--- src/rtl/stream_insertion_sorter.sv ---
// rtl/stream_insertion_sorter.sv - streaming insertion sorter: load one frame of keys, drain sorted (SORTER_DESCEND_EN selects largest-first)
module stream_insertion_sorter #(
    parameter int WIDTH = 8,
    parameter int DEPTH = 7,
    localparam int CNTW = $clog2(DEPTH + 1)
) (
    input  logic             clk,
    input  logic             rst,
    input  logic             in_valid,
    output logic             in_ready,
    input  logic [WIDTH-1:0] in_data,
    input  logic             in_last,
    output logic             out_valid,
    input  logic             out_ready,
    output logic [WIDTH-1:0] out_data,
    output logic             out_last,
    output logic [CNTW-1:0]  frame_len
);

    localparam logic [0:0] LOAD  = 1'b0;
    localparam logic [0:0] DRAIN = 1'b1;

    logic [0:0]       r_state;
    logic [CNTW-1:0]  r_cnt;
    logic [CNTW-1:0]  r_frame_len;
    logic [WIDTH-1:0] r_key [DEPTH];

    logic             w_ge    [DEPTH];
    logic [WIDTH-1:0] w_ins   [DEPTH];
    logic [WIDTH-1:0] w_shift [DEPTH];
    logic             w_accept;
    logic             w_pop;
    logic             w_close;

    assign in_ready  = (r_state == LOAD);
    assign out_valid = (r_state == DRAIN);
    assign out_data  = r_key[0];
    assign out_last  = (r_state == DRAIN) && (r_cnt == CNTW'(1));
    assign frame_len = r_frame_len;

    assign w_accept = in_valid && (r_state == LOAD);
    assign w_pop    = out_ready && (r_state == DRAIN);
    assign w_close  = in_last || (r_cnt == CNTW'(DEPTH - 1));

    // Mark every slot at or above the insert point; strict compare keeps equal keys in arrival order
    always_comb begin
        for (int i = 0; i < DEPTH; i++) begin
            w_ge[i] = 1'b0;
            if (CNTW'(i) < r_cnt) begin
`ifdef SORTER_DESCEND_EN
                w_ge[i] = (in_data > r_key[i]);
`else
                w_ge[i] = (in_data < r_key[i]);
`endif
            end else begin
                w_ge[i] = (CNTW'(i) == r_cnt);
            end
        end
    end

    // Next array contents for an insert: new key at the first marked slot, marked slots above it shift up
    always_comb begin
        w_ins[0] = w_ge[0] ? in_data : r_key[0];
        for (int i = 1; i < DEPTH; i++) begin
            if (!w_ge[i])
                w_ins[i] = r_key[i];
            else if (w_ge[i-1])
                w_ins[i] = r_key[i-1];
            else
                w_ins[i] = in_data;
        end
    end

    // Next array contents for a pop: everything moves one slot toward the head
    always_comb begin
        for (int i = 0; i < DEPTH - 1; i++)
            w_shift[i] = r_key[i+1];
        w_shift[DEPTH-1] = '0;
    end

    // State, occupancy, frame length and key storage
    always_ff @(posedge clk) begin
        if (rst) begin
            r_state     <= LOAD;
            r_cnt       <= '0;
            r_frame_len <= '0;
            for (int i = 0; i < DEPTH; i++)
                r_key[i] <= '0;
        end else if (w_accept) begin
            for (int i = 0; i < DEPTH; i++)
                r_key[i] <= w_ins[i];
            r_cnt <= r_cnt + CNTW'(1);
            if (w_close) begin
                r_state     <= DRAIN;
                r_frame_len <= r_cnt + CNTW'(1);
            end
        end else if (w_pop) begin
            for (int i = 0; i < DEPTH; i++)
                r_key[i] <= w_shift[i];
            r_cnt <= r_cnt - CNTW'(1);
            if (r_cnt == CNTW'(1)) begin
                r_state     <= LOAD;
                r_frame_len <= '0;
            end
        end
    end

endmodule

--- config.mk ---
export PLATFORM = asap7
export DESIGN_NAME = stream_insertion_sorter
export DESIGN_NICKNAME = d
export VERILOG_FILES = /design/src/rtl/stream_insertion_sorter.sv
export SDC_FILE = /design/constraint.sdc
export NUM_CORES = 1
export LEC_CHECK = 0
export BUFFER_PORTS_ARGS = -buffer_cell BUFx2_ASAP7_75t_R
export CAP_MARGIN = 25
export CORE_MARGIN = 1
export CORE_UTILIZATION = 50
export CORNER = TC
export CTS_CLUSTER_SIZE = 10
export DETAILED_ROUTE_END_ITERATION = 10
export PLACE_DENSITY = 0.69
export SLEW_MARGIN = 20
export SYNTH_ARGS = -nofsm -noshare
export SYNTH_HDL_FRONTEND = slang
export SYNTH_SLANG_ARGS = --single-unit
--- constraint.sdc ---
# times in ps, capacitances in fF
create_clock -name clk -period 369 [get_ports clk]
set_clock_uncertainty 20 [all_clocks]
set_input_delay 0 -clock clk [delete_from_list [all_inputs] [get_ports clk]]
set_output_delay 0 -clock clk [all_outputs]
set_load 3 [all_outputs]
Yosys cells after proc, flatten, opt, wreduce, memory -nomap -nowiden
Memories as Yosys holds them, arrays and structs flattened.
Cells that the tools add are included.
{ "totals": {"ff_bits": 7, "ramBits": 56, "inputBits": 13, "elab_cells": 105, "mem_count": 1} }
{ "memory_table": {"columns": ["name", "depth", "width", "rd", "rd_ports_with_merged_regs", "wr", "line_no", "rtl"], "rows": [
  ["r_key", 7, 8, 7, 0, 7, "26", "logic [WIDTH-1:0] r_key [DEPTH];"]
]} }
{ "classes": {"n_addsub": 2, "n_lt_le_gt_ge": 14, "n_eq_ne": 9, "muxes": 53, "bitwise_logic": 15, "n_reduce_logical": 8} }
{ "op_table": {"columns": ["operator", "count"], "rows": [
  ["$mux W8", 27],
  ["$lt A8 B8 Y1", 7],
  ["$mux W1", 20],
  ["$mux W3", 6],
  ["$or A1 B1 Y1", 14],
  ["$eq A3 B3 Y1 const A", 3],
  ["$lt A3 B3 Y1 const A", 3],
  ["$eq A2 B3 Y1 const A", 2],
  ["$lt A1 B3 Y1 const A", 2],
  ["$lt A2 B3 Y1 const A", 2],
  ["$reduce_bool A2 Y1", 2],
  ["$add A3 B1 Y3 const B", 1],
  ["$eq A1 B3 Y1 const A", 1],
  ["$eq A3 B1 Y1 const B", 1],
  ["$eq A3 B3 Y1 const B", 1],
  ["$logic_and A1 B1 Y1", 3],
  ["$logic_not A3 Y1", 1],
  ["$reduce_and A3 Y1", 1],
  ["$sub A3 B1 Y3 const B", 1],
  ["$ne A2 B1 Y1 const B", 1],
  ["$logic_or A1 B1 Y1", 1],
  ["$not A1 Y1", 1]
]} }

Logic depth before layout (Yosys ltp)
Gate-level depths: netlist (run 1).
{ "logic_depth": {"ltp_word": 7, "depth_mapped": 9, "depth_no_buf": 6} }

Worst setup path after synthesis (run 1)
OpenSTA, ideal clock, no wires.
{ "synth_timing": {"path_type": "register -> register", "from": "register r_state, in the netlist out_valid", "to": "memory r_key[6][0]", "setup_time_ps": 20.4, "arrival_ps": 298.4, "t_required_ps": 328.6, "slack_ps": 30.2, "stages_incl_launch_ff": 9, "n_path_buf": 2, "period_less_slack_ps": 338.8, "cell_sequence": "DFFHQNx1 > BUFx6f > AND2x4 > AND2x4 > OA211x2 > AO32x2 > BUFx6f > NOR2x1 > AO221x1"} }
{ "synth_lines": {"columns": ["item", "line_no", "rtl"], "rows": [
  ["from (decl)", "23", "logic [0:0] r_state;"],
  ["from (signal assigned)", "84", "r_state <= LOAD;"],
  ["from (signal assigned)", "94", "r_state <= DRAIN;"],
  ["from (signal assigned)", "102", "r_state <= LOAD;"],
  ["to (decl)", "26", null]
]} }

==> results of run 1 <==
worst max-delay path, cell delays in order, from the launching register on:
cell and delay [ps]:
DFFHQNx1 85, INVx4 21, OA211x2 42, OA211x2 38
AO32x2 57, OA211x2 49, AO221x1 31
registers in the layout, indices dropped and copies added (netlist names):
register	flops
r_key	56
out_valid	1
r_cnt	3
frame_len	3
per-layer routing:
layer	up-vias	global-route usage, %	wire length [um]
M1	2311	-	-
M2	3354	26.6	717
M3	472	21.1	864
M4	28	2.43	221
M5	0	2.31	27
M6	0	0	0
M7	-	0	0
where the power goes:
group          internal (mW)  leakage (nW)  switching (mW)
Combinational          0.107          53.8           0.114
Clock                  0.118          3.17          0.0813
Sequential             0.230          14.0          0.0236
Total                  0.455          71.0           0.219
repair_timing:
action	in CTS	in global routing
endpoints found under the setup margin	0	0
hold endpoints to repair	33	0
hold buffers	26	0
worst paths after layout:
check	cells past startpoint	start	end	slack, ps
max	6	r_cnt[2]$_SDFFE_PP0P_	r_key[6][0]$_SDFFE_PP0P_	19
min	4	in_data[4]	r_key[0][4]$_DFFE_PP_	5
max reg2reg	6	r_cnt[2]$_SDFFE_PP0P_	r_key[6][0]$_SDFFE_PP0P_	19
min reg2reg	1	r_key[5][0]$_DFFE_PP_	r_key[5][0]$_DFFE_PP_	45
cell usage in the layout, fill, tap and decap left out, types with 8 or more instances in the layout:
master	n
BUFx4	9
OR3x1	16
AO221x1	9
OA21x2	14
AO221x2	8
NOR2x1	37
AO22x1	12
OAI22x1	9
AND3x1	14
INVx1	68
AO32x1	8
AOI22x1	15
XOR2x2	13
OAI21x1	10
AO21x1	62
NAND2x1	15
DFFHQNx1	63
OA211x2	92
BUFx2	52
AND2x2	20
BUFx3	21
AO211x2	24
kinds of logic (layout without fill, tap and decap cells):
logic type,after synthesis,after routing
AOI/OAI and AO/OA,283,283
buffers and inverters,119,166
and+or+nand+nor,109,109
DFF,63,63
xor gates and xnor gates,16,16
adders and majority gates,7,7
layout make-up:
type                    instances  area [um^2]
flip-flops and latches         63         18.4
repair buffers                 77         6.21
fillers                       772         66.2
inverters                      73         3.35
multi-input cells             415         49.2
clock buffers                  14         2.17
clock inverters                 2        0.146
well taps                      90         2.62
==> summary.md, run 1 <==
| Metric | Value |
|---|---|
| H-tree level count | 3 |
| Final Critical Period | 350 ps |
| CTS Sinks | 63 |
| Core Util, Final | 55.4% |
| Avg Inst Size Synth | 0.126 um^2 |
| Largest family of logic cells by synthesized area | compound AO/OA/AOI/OAI gates |
| Actual slew at the worst max-slew pin | 142 ps |
| Instance count of the mapped netlist | 597 |
| Critical path launch point type | flip-flop |
| Total gr overflow | 0 |
| Worst Hold Class | primary input to flip-flop |
| Worst Setup End Kind | flip-flop |
| Root Driver | BUFx4 |
| Buffer depth of the longest clock path | 2 |
| Total die area | 204 um^2 |
| Row count | 45 |
| Top_reg_cell synth | DFFHQNx1 |
| XOR/XNOR Fraction of Synth Area | 3.40% |
| Die Span Y | 14.3 um |
| Top-area cell type share of the netlist area | 24.4% |
| Compound-gate portion of the synthesized area | 47.7% |
| Nets | 652 |
| Adder-Cell Fraction of Synth Area | 1.22% |
| Max cap viols | 0 |
| Remaining DRCs | 0 |
| I/O pin cnt | 27 |
| Critical Path AT | 390 ps |
| Dpl cell area | 77.9 um^2 |
| Yosys Warn Count | 1 |
| Total core area | 148 um^2 |
| Fraction of registers with async set/reset | 0% |
| Number of failing hold endpoints at the final stage | 0 |
| Yosys top cell by area | DFFHQNx1 |
| Static leakage | 71.0 nW |
| Vias per cell | 8.40 |
| Vias post-DR | 6165 |
| Syn Nets | 610 |
| Power consumption | 0.674 mW |
| Final setup violation count | 0 |
| Top cells by count, synth | OA211x2, INVx1, DFFHQNx1 |
| Most common cell in the netlist | OA211x2 |
| Fin crit share | 94.8% |
| DR WL/cell | 2.49 um |
| Post-synthesis simple-gate area fraction | 12.9% |
| Largest fanout on the critical path | 17 |
| TritonCTS clock tree | done |
| WS Path Type | flip-flop to flip-flop |
| FF+latch count, synth | 63 |
| Routed Antenna Nets | 0 |
| Gpl congestion | 0.572 |
| Pin count of the biggest net entering global routing | 41 |
| Data required time at the worst endpoint | 409 ps |
| Max Freq | 2860 MHz |
| Sum Neg Setup Slack | 0 ps |
| Final hold slack | 5.32 ps |
| Status | finished, final reports clean |
| Final Cell Area | 82.1 um^2 |
| Pwr dens | 8210 nW/um^2 |
| Routed wire length | 1.83 mm |
| Fraction of layout cells with a size suffix above 1 | 46.3% |
| Leading post-synthesis cells by cell area | DFFHQNx1, OA211x2, AO211x2 |
| Dpl hpwl | 1.31 mm |
| GRT Overall Usage | 10.9% |
| IO buf count | 26 |
| Vias in the first global route | 5472 |
| Die width | 14.3 um |
| Non-filler cells, final | 734 |
| Final Max Slew Viols | 0 |
| ANT cells | 0 |
| Num CTS Buffers | 9 |
| # Post-CTS Setup Buffers | 0 |
| Post-CTS Resized | 0 |
| Post-synthesis cell type count | 41 |
| Max transition margin | 55.6% |
| Initial DRC Count | 185 |
| Mapped Area | 75.4 um^2 |
| RSZ-0062 raised after global routing | false |
| First-pass GRT wire length | 2.85 mm |
| Placed insts | 692 |
| Clock slew seen by the registers of the worst setup and hold paths | 25 ps |
| DRT Pass-1 Iters | 5 |
| Peak supply drop | 1900 uV |
| Setup Slack @ Placement | 20.4 ps |
| Initial Util | 50.9% |
| Layout overhead on the synthesized area | 8.85% |
| Worst setup margin | 19.2 ps |
| Insertion delay to the later sink of the worst-skew pair | 66 ps |
| Sequential area share after synthesis | 24.4% |
(Power assumes the default switching activity.)
==> run 2, diff against run 1 <==
RECOVER_POWER = 25   (was unset)
==> run 2 against run 1 <==
Effect of this change:
- first-iteration DRC count shrank 2.2%
- register-to-register slack is essentially flat
- die area is the same
- worst setup slack lost 0.15 ps
- hold slack lost 0.30 ps
- critical path depth is the same
- core utilization is essentially flat
- fmax is essentially flat
- final cell count is the same
- sequential share of layout area is essentially flat
- count of clock-buffer cells in the layout is the same
==> summary.md, run 2 (synthesis results as in run 1) <==
| Metric | Value |
|---|---|
| Buffer depth of the longest clock path | 2 |
| Total core area | 148 um^2 |
| Pwr dens | 8200 nW/um^2 |
| Worst Setup End Kind | flip-flop |
| Vias per cell | 8.44 |
| Num CTS Buffers | 9 |
| Multi-input logic area | 49.2 um^2 |
| M4 Wirelength | 209 um |
| Insertion delay to the later sink of the worst-skew pair | 65 ps |
| Initial DRC Count | 181 |
| Vias in the first global route | 5472 |
| CTS Sinks | 63 |
| Final Critical Period | 350 ps |
| WS Path Type | flip-flop to flip-flop |
| DRT Pass-1 Iters | 4 |
| First-pass GRT wire length | 2.85 mm |
| Fraction of layout cells with a size suffix above 1 | 46.3% |
| Die width | 14.3 um |
| Placed insts | 692 |
| RSZ-0062 raised after global routing | false |
| Register area | 18.4 um^2 |
| Critical Path AT | 382 ps |
| Fill cell count | 773 |
| Status | finished, final reports clean |
| Wl on M2 | 726 um |
| Core Util, Final | 55.3% |
| Max transition margin | 55.5% |
| Commonest non-fill, non-tap cells in the layout | OA211x2, INVx1, DFFHQNx1 |
| Gpl congestion | 0.572 |
| Most common cell after layout, fill and taps aside | OA211x2 |
| Non-filler cells, final | 734 |
| ANT cells | 0 |
| Final Cell Area | 82.1 um^2 |
| Remaining DRCs | 0 |
| GRT Overall Usage | 10.9% |
| Layout overhead on the synthesized area | 8.80% |
| Pin count of the biggest net entering global routing | 41 |
| Vias post-DR | 6192 |
| Routed wire length | 1.83 mm |
| Critical path launch point type | flip-flop |
| Max Freq | 2860 MHz |
| Nets | 652 |
| Dpl cell area | 77.9 um^2 |
| Final Max Slew Viols | 0 |
| TritonCTS clock tree | done |
| Fin crit share | 94.8% |
| Initial Util | 50.9% |
| DR WL/cell | 2.49 um |
| Dpl hpwl | 1.31 mm |
| Max reg flops | 56 |
| Largest fanout on the critical path | 9 |
| H-tree level count | 3 |
| Data required time at the worst endpoint | 401 ps |
| Final setup violation count | 0 |
| Row count | 45 |
| Total gr overflow | 0 |
| Actual slew at the worst max-slew pin | 142 ps |
| Sum Neg Setup Slack | 0 ps |
| Routed Antenna Nets | 0 |
| DR WL M3 | 866 um |
| Register with the most flip-flops | r_key |
| Max cap viols | 0 |
| # Post-CTS Setup Buffers | 0 |
| Total die area | 204 um^2 |
| I/O pin cnt | 27 |
| Clock slew seen by the registers of the worst setup and hold paths | 24 ps |
| Peak supply drop | 1910 uV |
| Root Driver | BUFx4 |
| Worst Hold Class | primary input to flip-flop |
| IO buf count | 26 |
| Number of failing hold endpoints at the final stage | 0 |
| Static leakage | 70.9 nW |
| Die Span Y | 14.3 um |
[run 2: cell types whose count changed in the layout (fill, tap and decap cells not counted)]
cell   change
BUFx2      +3
BUFx3      -3
[run 2: metrics by stage]
step	hold WS [ps]	power, mW	setup slack, ps
after detailed placement	8.59	0.475	20.4
after floorplan	-25.3	0.445	30.2
after CTS	2.64	0.671	22.0
after global placement	8.24	0.472	24.6
final	5.02	0.673	19.1
after global routing	5.29	0.690	11.0
[run 2: layout make-up]
class	instances	share of cell area, %
multi-input cells	415	60.0
flip-flops and latches	63	22.4
repair buffers	77	7.52
inverters	73	4.09
well taps	90	3.20
clock buffers	14	2.65
clock inverters	2	0.178
[run 2: critical path, cell delays in order, from the launching register on]
cell	delay, ps
DFFHQNx1	73
OA211x2	42
OR4x1	45
AO21x2	40
AND2x4	26
AOI211x1	42
AO221x2	49
[run 2: path summary, 6_finish.rpt]
path / depth (start not counted) / slack [ps] / startpoint / endpoint
max reg2reg: 6 / 19 / r_key[4][7]$_DFFE_PP_ / r_key[4][2]$_DFFE_PP_
max: 6 / 19 / r_key[4][7]$_DFFE_PP_ / r_key[4][2]$_DFFE_PP_
min reg2reg: 1 / 45 / r_key[5][0]$_DFFE_PP_ / r_key[5][0]$_DFFE_PP_
min: 4 / 5 / in_data[4] / r_key[0][4]$_DFFE_PP_
[run 2: power breakdown]
group	switching (mW)	total, mW	internal (mW)
Clock	0.0808	0.199	0.118
Sequential	0.0235	0.254	0.230
Combinational	0.114	0.221	0.106
Total	0.219	0.673	0.454
[run 2: layer usage]
| metal | part of all wire, % | vias to the layer above | GRT usage, % |
|---|---|---|---|
| M5 | 1.4 | 2 | 2.31 |
| M2 | 40 | 3391 | 26.6 |
| M6 | 0 | 0 | 0 |
| M4 | 11 | 37 | 2.43 |
| M7 | 0 | - | 0 |
| M1 | - | 2311 | - |
| M3 | 47 | 451 | 21.1 |
[run 2: repair_timing]
action | CTS | global route
hold endpoints to repair | 33 | 0
gates resized for setup | 0 | 0
hold buffers | 26 | 0
